### src/rtl/logistic_arbiter.sv
// Round-robin arbiter sharing one logistic activation unit among N neurons.
// Holds each grant for the whole argument/activation[/feedback/delta] transaction.
module logistic_arbiter #(
    parameter int N = 4,
    parameter int W = $clog2(N)
) (
    input  logic            clock,
    input  logic            reset,
    input  logic            train,

    input  logic [N-1:0]    req_argument_valid,
    output logic [N-1:0]    req_argument_ready,
    input  logic [16*N-1:0] req_argument_data,
    output logic [N-1:0]    req_activation_valid,
    output logic [7:0]      req_activation_data,
    input  logic [N-1:0]    req_activation_ready,
    input  logic [N-1:0]    req_feedback_valid,
    output logic [N-1:0]    req_feedback_ready,
    input  logic [16*N-1:0] req_feedback_data,
    output logic [N-1:0]    req_delta_valid,
    output logic [15:0]     req_delta_data,
    input  logic [N-1:0]    req_delta_ready,

    output logic            unit_train,
    output logic            unit_argument_valid,
    output logic [15:0]     unit_argument_data,
    input  logic            unit_argument_ready,
    input  logic            unit_activation_valid,
    input  logic [7:0]      unit_activation_data,
    output logic            unit_activation_ready,
    output logic            unit_feedback_valid,
    output logic [15:0]     unit_feedback_data,
    input  logic            unit_feedback_ready,
    input  logic            unit_delta_valid,
    input  logic [15:0]     unit_delta_data,
    output logic            unit_delta_ready,

    output logic [W-1:0]    grant,
    output logic            busy
);

    typedef enum logic [2:0] {
        IDLE,
        ARGUMENT,
        ACTIVATION,
        FEEDBACK,
        DELTA
    } state_t;

    state_t         state;
    logic [W-1:0]   pointer;
    logic           train_q;
    logic           found;
    logic [W-1:0]   pick;

    function automatic logic [W-1:0] rr_index(input logic [W-1:0] base, input int k);
        int sum;
        sum = int'(base) + k;
        if (sum >= N) sum = sum - N;
        return W'(sum);
    endfunction

    function automatic logic [W-1:0] wrap_inc(input logic [W-1:0] v);
        return (v == W'(N - 1)) ? '0 : v + W'(1);
    endfunction

    // First requester at or after the pointer, wrapping modulo N.
    always_comb begin
        // NOTE: every combinational output gets a default first so no latch is inferred.
        found = 1'b0;
        pick  = '0;
        for (int k = 0; k < N; k++) begin
            if (!found && req_argument_valid[rr_index(pointer, k)]) begin
                found = 1'b1;
                pick  = rr_index(pointer, k);
            end
        end
    end

    always_comb begin
        req_argument_ready    = '0;
        req_activation_valid  = '0;
        req_feedback_ready    = '0;
        req_delta_valid       = '0;
        unit_argument_valid   = 1'b0;
        unit_argument_data    = '0;
        unit_activation_ready = 1'b0;
        unit_feedback_valid   = 1'b0;
        unit_feedback_data    = '0;
        unit_delta_ready      = 1'b0;
        for (int i = 0; i < N; i++) begin
            if (grant == W'(i)) begin
                unique case (state)
                    ARGUMENT: begin
                        unit_argument_valid   = req_argument_valid[i];
                        unit_argument_data    = req_argument_data[16*i +: 16];
                        req_argument_ready[i] = unit_argument_ready;
                    end
                    ACTIVATION: begin
                        req_activation_valid[i] = unit_activation_valid;
                        unit_activation_ready   = req_activation_ready[i];
                    end
                    FEEDBACK: begin
                        unit_feedback_valid   = req_feedback_valid[i];
                        unit_feedback_data    = req_feedback_data[16*i +: 16];
                        req_feedback_ready[i] = unit_feedback_ready;
                    end
                    DELTA: begin
                        req_delta_valid[i] = unit_delta_valid;
                        unit_delta_ready   = req_delta_ready[i];
                    end
                    default: ;
                endcase
            end
        end
    end

    assign req_activation_data = unit_activation_data;
    assign req_delta_data      = unit_delta_data;
    assign unit_train          = train_q;
    assign busy                = (state != IDLE);

    always_ff @(posedge clock or negedge reset) begin
        if (!reset) begin
            state   <= IDLE;
            grant   <= '0;
            pointer <= '0;
            train_q <= 1'b0;
        end else begin
            // NOTE: sequential state uses non-blocking assignments so every register sees pre-edge values.
            case (state)
                IDLE: begin
                    if (found) begin
                        grant   <= pick;
                        train_q <= train;
                        state   <= ARGUMENT;
                    end
                end
                ARGUMENT: begin
                    if (unit_argument_valid && unit_argument_ready) state <= ACTIVATION;
                end
                ACTIVATION: begin
                    if (unit_activation_valid && unit_activation_ready) begin
                        if (train_q) begin
                            state <= FEEDBACK;
                        end else begin
                            state   <= IDLE;
                            pointer <= wrap_inc(grant);
                        end
                    end
                end
                FEEDBACK: begin
                    if (unit_feedback_valid && unit_feedback_ready) state <= DELTA;
                end
                DELTA: begin
                    if (unit_delta_valid && unit_delta_ready) begin
                        state   <= IDLE;
                        pointer <= wrap_inc(grant);
                    end
                end
                default: state <= IDLE;
            endcase
        end
    end

endmodule

### config.mk
export PLATFORM = asap7
export DESIGN_NAME = logistic_arbiter
export DESIGN_NICKNAME = d
export VERILOG_FILES = /design/src/rtl/logistic_arbiter.sv
export SDC_FILE = /design/constraint.sdc
export NUM_CORES = 1
export LEC_CHECK = 0
export ABC_AREA = 0
export BUFFER_PORTS_ARGS = -buffer_cell BUFx3_ASAP7_75t_R
export CAP_MARGIN = 0
export CORE_AREA = 2.5 2.5 12.3 12.5
export CORNER = TC
export DETAILED_ROUTE_END_ITERATION = 8
export DIE_AREA = 0 0 14.8 15
export GPL_TIMING_DRIVEN = 0
export PLACE_DENSITY = 0.79
export SLEW_MARGIN = 30
export SYNTH_ARGS = -nofsm -noshare
export SYNTH_HDL_FRONTEND = slang
export SYNTH_SLANG_ARGS = --single-unit
### constraint.sdc
# times in ps, capacitances in fF
create_clock -name clock -period 260 [get_ports clock]
set_input_delay 13 -clock clock [delete_from_list [all_inputs] [get_ports clock]]
set_output_delay 13 -clock clock [all_outputs]
set_load 2 [all_outputs]
### asap7_excerpts/config.mk
# From asap7/config.mk (excerpt)
# A value set with ?= is a default, which the design's own settings replace.
export DONT_USE_CELLS          = *x1p*_ASAP7* *xp*_ASAP7*
export DONT_USE_CELLS          += SDF* ICG*
export PLACE_DENSITY ?= 0.60
export MIN_ROUTING_LAYER       ?= M2
export MIN_CLK_ROUTING_LAYER   ?= M4
export MAX_ROUTING_LAYER       ?= M7
### asap7_excerpts/tech.lef
# From asap7/lef/asap7_tech_1x_201209.lef (excerpt)
LAYER M2
  TYPE ROUTING ;
  DIRECTION HORIZONTAL ;
  WIDTH 0.018 ;
  PITCH 0.045 0.036 ;
END M2
LAYER M3
  TYPE ROUTING ;
  DIRECTION VERTICAL ;
  PITCH 0.036 ;
  WIDTH 0.018 ;
END M3
LAYER M4
  TYPE ROUTING ;
  DIRECTION HORIZONTAL ;
  PITCH 0.048 ;
  WIDTH 0.024 ;
END M4
LAYER M5
  TYPE ROUTING ;
  DIRECTION VERTICAL ;
  PITCH 0.048 ;
  WIDTH 0.024 ;
END M5
LAYER M6
  TYPE ROUTING ;
  DIRECTION HORIZONTAL ;
  PITCH 0.064 ;
  WIDTH 0.032 ;
END M6
LAYER M7
  TYPE ROUTING ;
  DIRECTION VERTICAL ;
  PITCH 0.064 ;
  WIDTH 0.032 ;
  TYPE ROUTING ;
  DIRECTION VERTICAL ;
END M7
# From asap7/lef/asap7sc7p5t_28_R_1x_220121a.lef (excerpt)
SITE asap7sc7p5t
  CLASS CORE ;
  SIZE 0.054 BY 0.270 ;
END asap7sc7p5t
### asap7_excerpts/setRC.tcl
# From asap7/setRC.tcl (excerpt)
# Resistance in kohm and capacitance in fF, per um of wire. Final timing uses extracted values instead.
set_layer_rc -layer M2 -resistance 4.62311E-02 -capacitance 1.84542E-01
set_layer_rc -layer M3 -resistance 3.63251E-02 -capacitance 1.53955E-01
set_layer_rc -layer M4 -resistance 2.03083E-02 -capacitance 1.89434E-01
set_layer_rc -layer M5 -resistance 1.93005E-02 -capacitance 1.71593E-01
set_layer_rc -layer M6 -resistance 1.18619E-02 -capacitance 1.76146E-01
set_layer_rc -layer M7 -resistance 1.25311E-02 -capacitance 1.47030E-01
set_wire_rc -signal -resistance 3.23151E-02 -capacitance 1.73323E-01
set_wire_rc -clock -resistance 5.13971E-02 -capacitance 1.44549E-01
### asap7_excerpts/cells.lib
/* Parts of the Liberty data used for synthesis and timing (excerpt, values as in the source).
   Cells: for some kinds of gate, the type with the most instances after synthesis of the first run.
   It also covers part of the worst setup path after layout of the first run. Delay tables are given
   for some arcs of that path, cut to the rows and columns near its slews and loads. Of an arc's
   conditions, only those that set its delay on the path are kept. Further tables are examples, with
   their first few index points only. All files have the units and conditions of the first. Other
   cells, attributes and tables are omitted. */
/* asap7/lib/NLDM/asap7sc7p5t_AO_RVT_TT_nldm_211120.lib.gz */
library (asap7sc7p5t_AO_RVT_TT_nldm_211120) {
  delay_model : table_lookup;
  capacitive_load_unit (1,ff);
  leakage_power_unit : "1pW";
  time_unit : "1ps";
  voltage_unit : "1V";
  nom_temperature : 25;
  nom_voltage : 0.7;
  operating_conditions (PVT_0P7V_25C) {
    process : 1;
    temperature : 25;
    voltage : 0.7;
  }
  lu_table_template (delay_template_7x7_x1) {
    variable_1 : input_net_transition;
    variable_2 : total_output_net_capacitance;
  }
  cell (AO21x1_ASAP7_75t_R) {
    area : 0.08748;
    leakage_power () {
      value : 121.333;
    }
    pin (Y) {
      direction : output;
      function : "(A1 * A2) + (B)";
      max_capacitance : 46.08;
      timing () {
        related_pin : "B";
        timing_sense : positive_unate;
        timing_type : combinational;
        when : "(!A1 * A2)";
        cell_fall (delay_template_7x7_x1) {
          index_1 ("5, 10, 20");
          index_2 ("0.72, 1.44");
          values ( \
            "20.81, 23.8612", \
            "22.0584, 25.1099", \
            "24.6174, 27.6486" \
          );
        }
      }
    }
    pin (A1) {
      direction : input;
      capacitance : 0.556025;
      rise_capacitance : 0.556025;
      fall_capacitance : 0.547479;
    }
    pin (A2) {
      direction : input;
      capacitance : 0.57002;
      rise_capacitance : 0.57002;
      fall_capacitance : 0.56961;
    }
    pin (B) {
      direction : input;
      capacitance : 0.570737;
      rise_capacitance : 0.56451;
      fall_capacitance : 0.570737;
    }
  }
}
/* asap7/lib/NLDM/asap7sc7p5t_INVBUF_RVT_TT_nldm_220122.lib.gz */
library (asap7sc7p5t_INVBUF_RVT_TT_nldm_211120) {
  lu_table_template (delay_template_7x7_x1) {
    variable_1 : input_net_transition;
    variable_2 : total_output_net_capacitance;
  }
  cell (BUFx12f_ASAP7_75t_R) {
    area : 0.26244;
    pin (Y) {
      direction : output;
      function : "A";
      max_capacitance : 368.64;
      timing () {
        related_pin : "A";
        timing_sense : positive_unate;
        timing_type : combinational;
        cell_fall (delay_template_7x7_x1) {
          index_1 ("5, 10, 20, 40");
          index_2 ("5.76, 11.52");
          values ( \
            "16.2531, 18.6136", \
            "18.1214, 20.4883", \
            "21.6225, 23.9807", \
            "27.5888, 30.0249" \
          );
        }
      }
    }
    pin (A) {
      direction : input;
      capacitance : 2.34288;
      rise_capacitance : 2.34288;
      fall_capacitance : 2.34141;
    }
  }
  cell (BUFx2_ASAP7_75t_R) {
    area : 0.0729;
    leakage_power () {
      value : 136.426;
    }
    pin (Y) {
      direction : output;
      function : "A";
      max_capacitance : 92.16;
    }
    pin (A) {
      direction : input;
      capacitance : 0.534279;
      rise_capacitance : 0.534279;
      fall_capacitance : 0.53423;
    }
  }
  cell (INVx1_ASAP7_75t_R) {
    area : 0.04374;
    leakage_power () {
      value : 51.1588;
    }
    pin (Y) {
      direction : output;
      function : "!A";
      max_capacitance : 46.08;
    }
    pin (A) {
      direction : input;
      capacitance : 0.619928;
      rise_capacitance : 0.619928;
      fall_capacitance : 0.619647;
    }
  }
}
/* asap7/lib/NLDM/asap7sc7p5t_OA_RVT_TT_nldm_211120.lib.gz */
library (asap7sc7p5t_OA_RVT_TT_nldm_211120) {
  lu_table_template (delay_template_7x7_x1) {
    variable_1 : input_net_transition;
    variable_2 : total_output_net_capacitance;
  }
  power_lut_template (power_template_7x7_x1) {
    variable_1 : input_transition_time;
    variable_2 : total_output_net_capacitance;
  }
  cell (OA21x2_ASAP7_75t_R) {
    area : 0.10206;
    leakage_power () {
      value : 177.822;
    }
    pin (Y) {
      direction : output;
      function : "(A1 * B) + (A2 * B)";
      max_capacitance : 92.16;
      timing () {
        related_pin : "B";
        timing_sense : positive_unate;
        timing_type : combinational;
        when : "(A1 * !A2)";
        cell_fall (delay_template_7x7_x1) {
          index_1 ("5, 10");
          index_2 ("1.44, 2.88, 5.76");
          values ( \
            "16.9089, 19.8966, 25.0504", \
            "18.7101, 21.695, 26.8477" \
          );
        }
      }
      internal_power () {
        related_pin : "B";
        when : "(!A1 * A2)";
        rise_power (power_template_7x7_x1) {
          index_1 ("5, 10, 20");
          index_2 ("1.44, 2.88, 5.76");
          values ( \
            "0.171632, 0.179926, 0.188341", \
            "0.167973, 0.176017, 0.184647", \
            "0.163838, 0.167562, 0.176935" \
          );
        }
      }
    }
    pin (A1) {
      direction : input;
      capacitance : 0.554684;
      rise_capacitance : 0.547145;
      fall_capacitance : 0.554684;
    }
    pin (A2) {
      direction : input;
      capacitance : 0.584891;
      rise_capacitance : 0.583924;
      fall_capacitance : 0.584891;
    }
    pin (B) {
      direction : input;
      capacitance : 0.572654;
      rise_capacitance : 0.572654;
      fall_capacitance : 0.565111;
    }
  }
}
/* asap7/lib/NLDM/asap7sc7p5t_SEQ_RVT_TT_nldm_220123.lib */
library (asap7sc7p5t_SEQ_RVT_TT_nldm_220123) {
  lu_table_template (delay_template_7x7) {
    variable_1 : input_net_transition;
    variable_2 : total_output_net_capacitance;
  }
  cell (DFFASRHQNx1_ASAP7_75t_R) {
    area : 0.37908;
    pin (QN) {
      direction : output;
      function : "IQN";
      max_capacitance : 46.08;
      timing () {
        related_pin : "CLK";
        timing_sense : non_unate;
        timing_type : rising_edge;
        cell_fall (delay_template_7x7) {
          index_1 ("10, 20");
          index_2 ("1.44, 2.88");
          values ( \
            "59.8579, 68.9454", \
            "63.2169, 72.3062" \
          );
        }
      }
    }
    pin (CLK) {
      direction : input;
      capacitance : 0.462899;
      rise_capacitance : 0.462899;
      fall_capacitance : 0.461096;
    }
    pin (D) {
      direction : input;
      capacitance : 0.561679;
      rise_capacitance : 0.561679;
      fall_capacitance : 0.558755;
    }
    pin (RESETN) {
      direction : input;
      capacitance : 0.73979;
      rise_capacitance : 0.73979;
      fall_capacitance : 0.737324;
    }
    pin (SETN) {
      direction : input;
      capacitance : 1.07945;
      rise_capacitance : 1.07724;
      fall_capacitance : 1.07945;
    }
    ff (IQN,IQNN) {
      clear : "!SETN";
      clocked_on : "CLK";
      next_state : "!D";
      preset : "!RESETN";
    }
  }
}
/* asap7/lib/NLDM/asap7sc7p5t_SIMPLE_RVT_TT_nldm_211120.lib.gz */
library (asap7sc7p5t_SIMPLE_RVT_TT_nldm_211120) {
  cell (AND2x2_ASAP7_75t_R) {
    area : 0.08748;
    leakage_power () {
      value : 149.786;
    }
    pin (Y) {
      direction : output;
      function : "(A * B)";
      max_capacitance : 92.16;
    }
    pin (A) {
      direction : input;
      capacitance : 0.483326;
      rise_capacitance : 0.483326;
      fall_capacitance : 0.470103;
    }
    pin (B) {
      direction : input;
      capacitance : 0.526322;
      rise_capacitance : 0.526025;
      fall_capacitance : 0.526322;
    }
  }
}
=== Cells and area after synthesis of the first run, for the excerpt's cell types ===
{| class="wikitable"
|+ Cells by type
! cell type !! number !! area of all instances (µm²)
|-
| OA21x2 || 59 || 6.022
|-
| AO21x1 || 58 || 5.074
|-
| AND2x2 || 56 || 4.899
|-
| BUFx2 || 46 || 3.353
|-
| INVx1 || 18 || 0.787
|-
| DFFASRHQNx1 || 8 || 3.033
|-
| types not in the excerpt (21) || 92 || 9.477
|-
| total || 337 || 32.645
|}

=== Slew, load and delay along the final worst setup path of the first run ===
Extracted parasitics: loads include the wires, and delays are computed at the effective capacitance, not at the whole load.

* Kind: reg-to-output
* Launch clock arrival: 36.9 ps

{| class="wikitable"
|+ Arcs
! cell type !! pins !! transitions !! input wire delay (ps) !! input transition (ps) !! fanout !! output load (fF) !! cell delay (ps)
|-
| DFFASRHQNx1 || CLK -> QN || rise -> fall || 0.0 || 15.8 || 2 || 2.02 || 65.4
|-
| BUFx6f || A -> Y || fall -> fall || 0.1 || 32.6 || 4 || 5.72 || 26.9
|-
| BUFx12f || A -> Y || fall -> fall || 1.1 || 12.8 || 6 || 10.33 || 20.5
|-
| BUFx12f || A -> Y || fall -> fall || 1.4 || 13.0 || 4 || 8.23 || 19.8
|-
| BUFx12f || A -> Y || fall -> fall || 0.6 || 11.0 || 5 || 5.72 || 18.3
|-
| AND2x4 || A -> Y || fall -> fall || 0.8 || 9.0 || 1 || 0.68 || 18.3
|-
| AO21x1 || B -> Y || fall -> fall || 0.1 || 6.2 || 1 || 0.69 || 21.0
|-
| OA21x2 || A2 -> Y || fall -> fall || 0.1 || 10.1 || 1 || 0.65 || 23.2
|-
| OA21x2 || B -> Y || fall -> fall || 0.0 || 8.9 || 1 || 1.31 || 18.0
|-
| BUFx6f || A -> Y || fall -> fall || 0.1 || 10.8 || 1 || 2.32 || 17.5
|}

* Arrival: 290.2 ps
* Data required time: 247.0 ps
* Slack: -43.2 ps

==> run metrics, run 1 <==
number of hold-slack violations in the final timing report=0; Worst slew margin=81.49%; Critical Path Max Stage Delay=65 ps; number of endpoints failing setup at the final stage=51; register-to-register path setup slack=-40 ps; wire length of the first global-routing pass=2509 um; CP Data Arrival Time=290 ps; final net count=between 700 and 800; number of I/O pins=between 200 and 300; area share of the largest cell type after synthesis=a little under a fifth; worst reg2reg path depth=8; cell occurring most often along the worst timing path=BUFx12f; fin cells=between 600 and 700; total placed instance area=55.20 um2; hold path depth=3; endpoint of the worst hold-timing path=unit_train; power density over the cells=23,990 mW/mm2; Netlist Area Pre-Place=approximately 33 um2; worst reg2reg path endpoint=state[1]; initial core utilization=about a third; portion of the post-synthesis area used by sequential elements=9.290%; cell area after layout=63.07 um2; total power=1513 uW; maximum number of pins on one net before global-route repair=11; total number of vias=between 4,000 and 5,000; standby leakage power=a little over 0.07 uW; FF+latch count, synth=8; Switching Fraction=between 30% and 40%; die boundary height=15 um; Die X=14.80 um; critical hold path startpoint=train; H-tree level count=1; CP Data Required Time=247 ps; clock latency at the later pin of the worst-skew pair=38 ps; internal power contribution=slightly above 900 uW; warnings from Yosys=1; Detailed Routing Iterations Pass 1=4; cell total after placement=646; ratio of cells with drive above 1 in the final layout=between 70% and 80%; final worst slack=-43.23 ps; switching power total=roughly 600 uW; wire per inst=2.657 um; floorplan die area=222.0 um2; Final Wtd Congestion=around 0.59; Synth area leaders=OA21x2, AO21x1, AND2x2; number of diodes=0; grt total ovfl=0; worst slew pin tran=between 50 and 60 ps; count of mapped cells out of synthesis=337; TritonCTS clock tree=built; via count of the first global-routing pass=4,276; type of element launching the critical path=flop; DPL Wire Length=1542 um; Fin Clk Skew=2.731 ps; top cell type by total area after synthesis=OA21x2; setup repair after global routing missed its margin=true; CORE AREA=94.48 um2; Layout Utilization=between 60 and 70%; type of the worst setup path=flop to output port; DRC Markers=0; pre-CTS setup slack=-35.60 ps; TritonCTS Sinks=8; maximum net fanout on the critical path=6; type of the tightest min-delay check=primary input to flop; total count of max-transition violations in the final report=0; launch point of the worst reg-to-reg path=grant[0]; share of total power in sequential cells=~5.5%; DRT iter0 DRCs=86; run status=finished, violations left; global-route usage over all layers=9.092%; cell at the slowest stage of the critical path=DFFASRHQNx1; f_max=3298 MHz; clock edge transition at the registers on the reported setup and hold paths=18 ps; cells traversed along the worst timing path=BUFx6f > BUFx12f > BUFx12f > BUFx12f > AND2x4 > AO21x1 > OA21x2 > OA21x2 > BUFx6f; total clock buffers created by CTS=3; Placement Rows=36; maximum count of clock buffers along a single path=2; fill cell total of the finished layout=between 500 and 600; Tmin final=303.2 ps; mean instance size in the synthesized netlist=around 0.097 um2; cell at the root of the clock tree=BUFx2; clock share of power=1.6%; count of maximum capacitance violations=0; via count normalized by instance count=6.465; wire length reported by the detailed router=1799 um; IO buf count=230; violations in the final reports=negative setup slack; post-synthesis to final-layout area growth=93.21%; count of cell types in the netlist=27; worst vdd rail ir drop=between 0.009 and 0.01 V; Worst Setup End Kind=output port; Final period util=116.6%; Post-DRT Antenna Nets=0; part of the power in combinational logic=92.9%
[placed cells by master, fill, tap and decap left out, types with 2 or more instances in the layout]
cell / instances
BUFx3: 226
OA21x2: 59
AO21x1: 58
BUFx2: 39
BUFx6f: 36
AND2x2: 36
AND2x4: 20
OA211x2: 20
INVx1: 15
AND3x1: 15
OR2x2: 14
BUFx12f: 9
DFFASRHQNx1: 8
TIEHIx1: 8
NAND2x1: 7
NOR2x1: 6
OR4x1: 5
AND4x1: 4
INVx2: 2
NOR3x1: 2
OA22x2: 2
AOI21x1: 2
[how the worst max path moves through the flow]
stage                        start                      to  depth (start not counted)
after floorplan           grant[1]                state[0]                          8
after global placement    grant[0]  unit_argument_data[12]                          8
after detailed placement  grant[0]  unit_argument_data[14]                          8
after CTS                 grant[0]  unit_argument_data[11]                          8
after global routing      grant[0]   unit_feedback_data[3]                          9
final                     grant[0]   unit_feedback_data[5]                          9
[routing by layer]
layer	routed length, um	track usage (%)	part of all wire, %
M2	502	15.17	28
M4	396	8.707	22
M6	0	0	0
M7	0	0	0
M3	695	15.81	39
M5	204	5.741	11
[per-stage QoR]
stage	hold WS, ps	setup TNS, ps
4_1_cts	10.89	-1558
6_report	11.22	-1640
2_1_floorplan	-8.163	-7.686
3_5_place_dp	9.845	-1042
3_3_place_gp	9.500	-972.3
5_1_grt	11.07	-2066
[final cells by class]
cell class / count / area (um2) / share of cell area [%]
Clock buffer: 3 / 0.2187 / 0.3467
Sequential cell: 8 / 3.033 / 4.808
Inverter: 18 / 0.8894 / 1.410
Multi-Input combinational cell: 260 / 26.38 / 41.82
Timing Repair Buffer: 258 / 24.63 / 39.04
Buffer: 50 / 5.482 / 8.692
Tie cell: 8 / 0.3499 / 0.5548
Tap cell: 72 / 2.100 / 3.329
[logic make-up (layout without fill, tap and decap cells)]
logic type	count (synthesis)	count (layout)	share of synthesized area (%)
AO/OA/AOI/OAI	147	147	45.42
AND/OR/NAND/NOR	113	113	31.22
buffers and inverters	68	329	13.93
flip-flops	8	8	9.290
other	1	8	0.1340
[power by group through the flow]
| stage | logic (uW) | clock network (uW) | registers [uW] |
|---|---|---|---|
| global placement | 1080 | 0 | 85.4 |
| finish | 1410 | 24.9 | 83.0 |
| detailed placement | 1090 | 0 | 86.1 |
| floorplan | 795 | 0 | 83.4 |
| CTS | 1350 | 25.2 | 81.8 |
| global route | 1460 | 26.4 | 83.4 |
[critical path: cells and delay by family, from the launching register on]
family	cells	cell delay (ps)
buf+inv	5	103
compound gates	3	62
simple gates	1	18
flops	1	65
[cell usage after synthesis]
master       instances
OA211x2             20
AO32x1               1
OR4x1                5
OA31x2               1
OR2x4                1
AO21x1              58
NAND2x1              7
BUFx6f               1
NOR3x1               2
BUFx2               46
OA21x2              59
AOI22x1              1
AO21x2               1
AND4x1               4
AND2x2              56
TIEHIx1              1
OR2x2               14
OA222x2              1
INVx1               18
AOI21x1              2
AND3x1              17
OR3x1                1
NOR2x1               6
DFFASRHQNx1          8
OAI21x1              1
OA22x2               2
BUFx3                3
[sequential cells by signal (all words and copies together) (netlist names)]
name / count
unit_train: 1
state: 3
pointer: 2
grant: 2
[repair_timing]
item	in CTS	in global routing
setup endpoints to repair	55	55
hold buffers	4	0
gates cloned	3	0
hold endpoints to repair	9	0
resized for setup	91	14
setup buffers	14	7
pin swaps	24	15
(Power assumes the default switching activity.)
==> inputs of run 2 (changes only) <==
--- a/config.mk
+++ b/config.mk
@@ -8,12 +8,14 @@
 export ABC_AREA = 0
 export BUFFER_PORTS_ARGS = -buffer_cell BUFx3_ASAP7_75t_R
 export CAP_MARGIN = 0
-export CORE_AREA = 2.5 2.5 12.3 12.5
+export CELL_PAD_IN_SITES_DETAIL_PLACEMENT = 1
+export CELL_PAD_IN_SITES_GLOBAL_PLACEMENT = 1
+export CORE_AREA = 2.5 2.5 14.6 14.8
 export CORNER = TC
 export DETAILED_ROUTE_END_ITERATION = 8
-export DIE_AREA = 0 0 14.8 15
+export DIE_AREA = 0 0 17.1 17.3
 export GPL_TIMING_DRIVEN = 0
-export PLACE_DENSITY = 0.79
+export PLACE_DENSITY = 0.8
 export SLEW_MARGIN = 30
 export SYNTH_ARGS = -nofsm -noshare
 export SYNTH_HDL_FRONTEND = slang
==> run metrics, run 2 (same netlist as run 1, synthesis figures left out) <==
final worst slack=-48.28 ps; Worst Setup End Kind=output port; CP Data Arrival Time=295 ps; standby leakage power=between 0.07 and 0.08 uW; kind of cell adding the most delay to the critical path=buffers and inverters; Critical Path Max Stage Delay=63 ps; Worst slew margin=82.00%; run status=finished, violations left; cell at the root of the clock tree=BUFx4; total number of vias=about 4,500; post-synthesis to final-layout area growth=100.3%; number of diodes=0; worst slew pin tran=between 50 and 60 ps; Detailed Routing Iterations Pass 1=4; critical path endpoint=unit_argument_data[11]; worst setup path start=grant[0]; clock share of power=~2%; cells traversed along the worst timing path=BUFx6f > BUFx12f > BUFx12f > AND2x2 > AO21x1 > OR2x2 > OA211x2 > BUFx6f; aggregate negative setup slack=-2133 ps; DRT iter0 DRCs=49; die boundary height=17.30 um; clock latency at the later pin of the worst-skew pair=46 ps; H-tree level count=1; Layout Utilization=~46%; internal power contribution=986.4 uW; worst reg2reg path endpoint=state[1]; f_max=between 3000 and 4000 MHz; pre-CTS setup slack=-41.08 ps; part of the power in combinational logic=92.9%; fill cell total of the finished layout=around 1,100; total count of max-transition violations in the final report=0; Die X=17.10 um; Post-DRT Antenna Nets=0; Tmin final=308.3 ps; maximum net fanout on the critical path=8; number of I/O pins=255; Fin Clk Skew=1.199 ps; via count of the first global-routing pass=4,659; DPL Wire Length=1733 um; leading cell type in the layout, fill and taps excluded=BUFx3; cell area after layout=65.39 um2; Placement Rows=44; number of hold-slack violations in the final timing report=0; wire per inst=2.886 um; number of buffer and inverter instances along the worst setup path=4; floorplan die area=~300 um2; DRC Markers=0; largest registers=state: 3 flops, grant: 2 flops, pointer: 2 flops; ratio of cells with drive above 1 in the final layout=78.70%; power density over the cells=between 20,000 and 25,000 mW/mm2; M3 layer wire length in the routed design=794 um; type of the tightest min-delay check=primary input to flop; most frequent cells in the layout=BUFx3, OA21x2, AO21x1; TritonCTS Sinks=8; Final period util=118.6%; setup repair after global routing missed its margin=true; number of endpoints failing setup at the final stage=55; grt total ovfl=0; worst vdd rail ir drop=0.004560 V; register containing the most flip-flops in the final layout=state; Switching Fraction=about two fifths; register-to-register path setup slack=-44 ps; share of total power in sequential cells=under 10%; global-route usage over all layers=7.868%; worst reg2reg path depth=9; fin cells=roughly 700; type of element launching the critical path=flop; TritonCTS clock tree=built; total clock buffers created by CTS=3; switching power total=617.3 uW; CP Data Required Time=247 ps; initial core utilization=22.82%; wire length of the first global-routing pass=2864 um; final net count=around 800; clock edge transition at the registers on the reported setup and hold paths=12 ps; IO buf count=230; maximum number of pins on one net before global-route repair=11; maximum count of clock buffers along a single path=2; max FFs per register=3; wire length reported by the detailed router=2029 um; Final Wtd Congestion=0.5676; via count normalized by instance count=6.398; WL M2=620 um; violations in the final reports=negative setup slack; cell total after placement=662; CORE AREA=143.1 um2; total placed instance area=55.67 um2; count of maximum capacitance violations=0; type of the worst setup path=flop to output port; Critical Path Stages=8; routed wl M4=266 um; cell at the slowest stage of the critical path=DFFASRHQNx1; launch point of the worst reg-to-reg path=grant[0]
## run 2: power by group through the flow
| stage | combinational, uW | sequential (uW) | clock (uW) |
|---|---|---|---|
| after floorplan | 795 | 83.4 | 0 |
| after global placement | 1100 | 85.9 | 0 |
| after detailed placement | 1110 | 87.1 | 0 |
| after CTS | 1440 | 81.2 | 32.2 |
| after global routing | 1550 | 83.0 | 33.7 |
| final | 1490 | 81.9 | 32.0 |
## run 2: worst min path at each step
stage	startpoint	to	slack, ps	cells past startpoint
CTS	train	unit_train	4	3
global placement	reset	grant[1]	9	1
finish	train	unit_train	5	3
detailed placement	reset	pointer[0]	9	1
floorplan	reset	grant[0]	-8	0
global route	train	unit_train	6	3
## run 2: layer usage
metal	vias up	part of all wire (%)	track usage [%]
M1	1704	-	-
M2	2237	31	13.29
M3	367	39	13.45
M4	190	13	4.747
M5	0	17	7.890
M6	0	0	0
M7	-	0	0
## run 2: repair_timing
item,in CTS,in global routing
setup buffers,27,5
hold buffers,4,0
hold endpoints to repair,9,0
pin swaps,29,19
cloned,2,0
resized for setup,106,21
setup endpoints to repair,58,58
## run 2: area by class of cell
type | count | area [um2] | area share, %
Buffer | 50 | 5.540 | 8.473
Clock buffer | 3 | 0.3062 | 0.4682
Inverter | 18 | 0.8894 | 1.360
Multi-Input combinational cell | 260 | 26.49 | 40.51
Sequential cell | 8 | 3.033 | 4.638
Tap cell | 88 | 2.566 | 3.924
Tie cell | 8 | 0.3499 | 0.5351
Timing Repair Buffer | 268 | 26.21 | 40.09
## run 2: through the flow
| step | hold WS [ps] | power [uW] |
|---|---|---|
| 3_5_place_dp | 9.437 | 1195 |
| 3_3_place_gp | 9.202 | 1181 |
| 2_1_floorplan | -8.163 | 878.7 |
| 5_1_grt | 5.883 | 1668 |
| 6_report | 4.520 | 1604 |
| 4_1_cts | 4.052 | 1552 |
## run 2: worst min-delay path, cell delays in order
cell and delay, ps:
BUFx2 15, BUFx3 16, AO21x1 19
==> inputs of run 3 (changes only) <==
--- a/config.mk
+++ b/config.mk
@@ -16,6 +16,7 @@
 export DIE_AREA = 0 0 17.1 17.3
 export GPL_TIMING_DRIVEN = 0
 export PLACE_DENSITY = 0.8
+export SETUP_SLACK_MARGIN = 50.0
 export SLEW_MARGIN = 30
 export SYNTH_ARGS = -nofsm -noshare
 export SYNTH_HDL_FRONTEND = slang
==> run metrics, run 3 (same netlist as run 1, synthesis figures left out) <==
wire per inst=2.928 um; wire length reported by the detailed router=approximately 2000 um; post-synthesis to final-layout area growth=101.5%; global-route usage over all layers=between 7 and 8%; setup repair after global routing missed its margin=true; Final Wtd Congestion=0.5631; clock share of power=2.1%; worst reg2reg path depth=9; worst vdd rail ir drop=~0.0042 V; Switching Fraction=roughly 39%; clock edge transition at the registers on the reported setup and hold paths=between 10 and 15 ps; total number of vias=4,426; endpoint of the worst hold-timing path=unit_train; TritonCTS clock tree=built; IO buf count=230; final net count=786; run status=finished, violations left; Worst slew margin=between 80 and 90%; maximum number of pins on one net before global-route repair=11; CORE AREA=143.1 um2; part of the power in combinational logic=92.7%; pre-CTS setup slack=-36.97 ps; number of I/O pins=255; CP Data Arrival Time=approximately 300 ps; share of total power in sequential cells=5.2%; total placed instance area=57.72 um2; type of the tightest min-delay check=primary input to flop; fin cells=697; number of endpoints failing setup at the final stage=56; largest registers=state: 3 flops, grant: 2 flops, pointer: 2 flops; DRT iter0 DRCs=76; CP Data Required Time=roughly 250 ps; internal power contribution=just under 1000 uW; register containing the most flip-flops in the final layout=state; launch point of the worst reg-to-reg path=grant[0]; cell area after layout=65.77 um2; via count normalized by instance count=6.350; die boundary height=17.30 um; Post-DRT Antenna Nets=0; Worst Setup End Kind=output port; ratio of cells with drive above 1 in the final layout=78.98%; switching power total=622.5 uW; count of maximum capacitance violations=0; worst reg2reg path endpoint=pointer[1]; cell total after placement=662; fill cell total of the finished layout=1,010; DPL Wire Length=1734 um; critical hold path startpoint=train; number of diodes=0; Fin Clk Skew=between 1.5 and 2 ps; total count of max-transition violations in the final report=0; number of hold-slack violations in the final timing report=0; cell at the root of the clock tree=BUFx4; final worst slack=-53.80 ps; hold_ws=between 4 and 5 ps; DRC Markers=0; power density over the cells=between 20,000 and 25,000 mW/mm2; Layout Utilization=45.97%; worst slew pin tran=54.75 ps; via count of the first global-routing pass=approximately 4,600; Die X=17.10 um; wire length of the first global-routing pass=2873 um; floorplan die area=about 300 um2; clock latency at the later pin of the worst-skew pair=47 ps; H-tree level count=1; maximum net fanout on the critical path=6; violations in the final reports=negative setup slack; Final period util=120.7%; Placement Rows=44; register-to-register path setup slack=-48 ps; standby leakage power=0.07537 uW; Detailed Routing Iterations Pass 1=4; max FFs per register=3; grt total ovfl=0; maximum count of clock buffers along a single path=2; total clock buffers created by CTS=3; type of element launching the critical path=flop; type of the worst setup path=flop to output port; initial core utilization=between 20% and 30%; most frequent cells in the layout=BUFx3, OA21x2, AO21x1; f_max=about 3200 MHz; leading cell type in the layout, fill and taps excluded=BUFx3; hold path depth=3; Tmin final=313.8 ps; TritonCTS Sinks=8
## run 3: cell types whose count changed in the layout (fill, tap and decap cells not counted), sizes merged
cell  change
BUF       -6
## run 3: per-layer routing
metal,vias up,GRT usage (%),wire [um]
M1,1692,-,-
M2,2209,14.38,673
M3,401,12.98,763
M4,124,6.984,376
M5,0,5.238,227
M6,0,0,0
M7,-,0,0
## run 3: cell type report
| class | count | area, um2 | area share [%] |
|---|---|---|---|
| multi-input combinational | 260 | 26.94 | 40.97 |
| timing repair buffer | 262 | 25.57 | 38.88 |
| tap | 88 | 2.566 | 3.902 |
| inverter | 18 | 0.8894 | 1.352 |
| buffer | 50 | 6.109 | 9.288 |
| clock buffer | 3 | 0.3062 | 0.4655 |
| sequential | 8 | 3.033 | 4.611 |
| tie | 8 | 0.3499 | 0.5320 |
## run 3: stage by stage
stage	power [uW]	TNS (ps)
final	1615	-2222
after floorplan	956.6	-7.370
after global routing	1683	-2655
after detailed placement	1271	-428.6
after global placement	1257	-328.5
after CTS	1566	-2037
## run 3: critical path: stages (launching register included)
cell	delay, ps
DFFASRHQNx1	65
BUFx6f	27
BUFx12f	21
BUFx12f	21
AND2x4	18
AO21x1	21
OR2x2	22
OA211x2	36
BUFx6f	19
## run 3: timing repair
action,in CTS,in global routing
setup buffers,12,7
gates resized for setup,87,16
pin swaps,20,15
hold buffers,4,0
endpoints found under the setup margin,61,63
cloned,8,1
endpoints found under the hold margin,9,0
## run 3: power groups by stage
| stage | sequential, uW | clock, uW | combinational, uW |
|---|---|---|---|
| global placement | 87.4 | 0 | 1170 |
| detailed placement | 88.0 | 0 | 1180 |
| finish | 84.8 | 33.4 | 1500 |
| floorplan | 84.2 | 0 | 872 |
| CTS | 84.0 | 33.1 | 1450 |
| global route | 86.0 | 35.1 | 1560 |
## run 3: worst max-delay path by stage
stage,start,to,cells past startpoint
5_1_grt,grant[0],unit_argument_data[10],8
3_3_place_gp,grant[1],state[0],8
3_5_place_dp,grant[1],state[1],8
4_1_cts,grant[0],unit_argument_data[10],8
2_1_floorplan,grant[1],state[0],8
6_report,grant[0],unit_argument_data[10],8
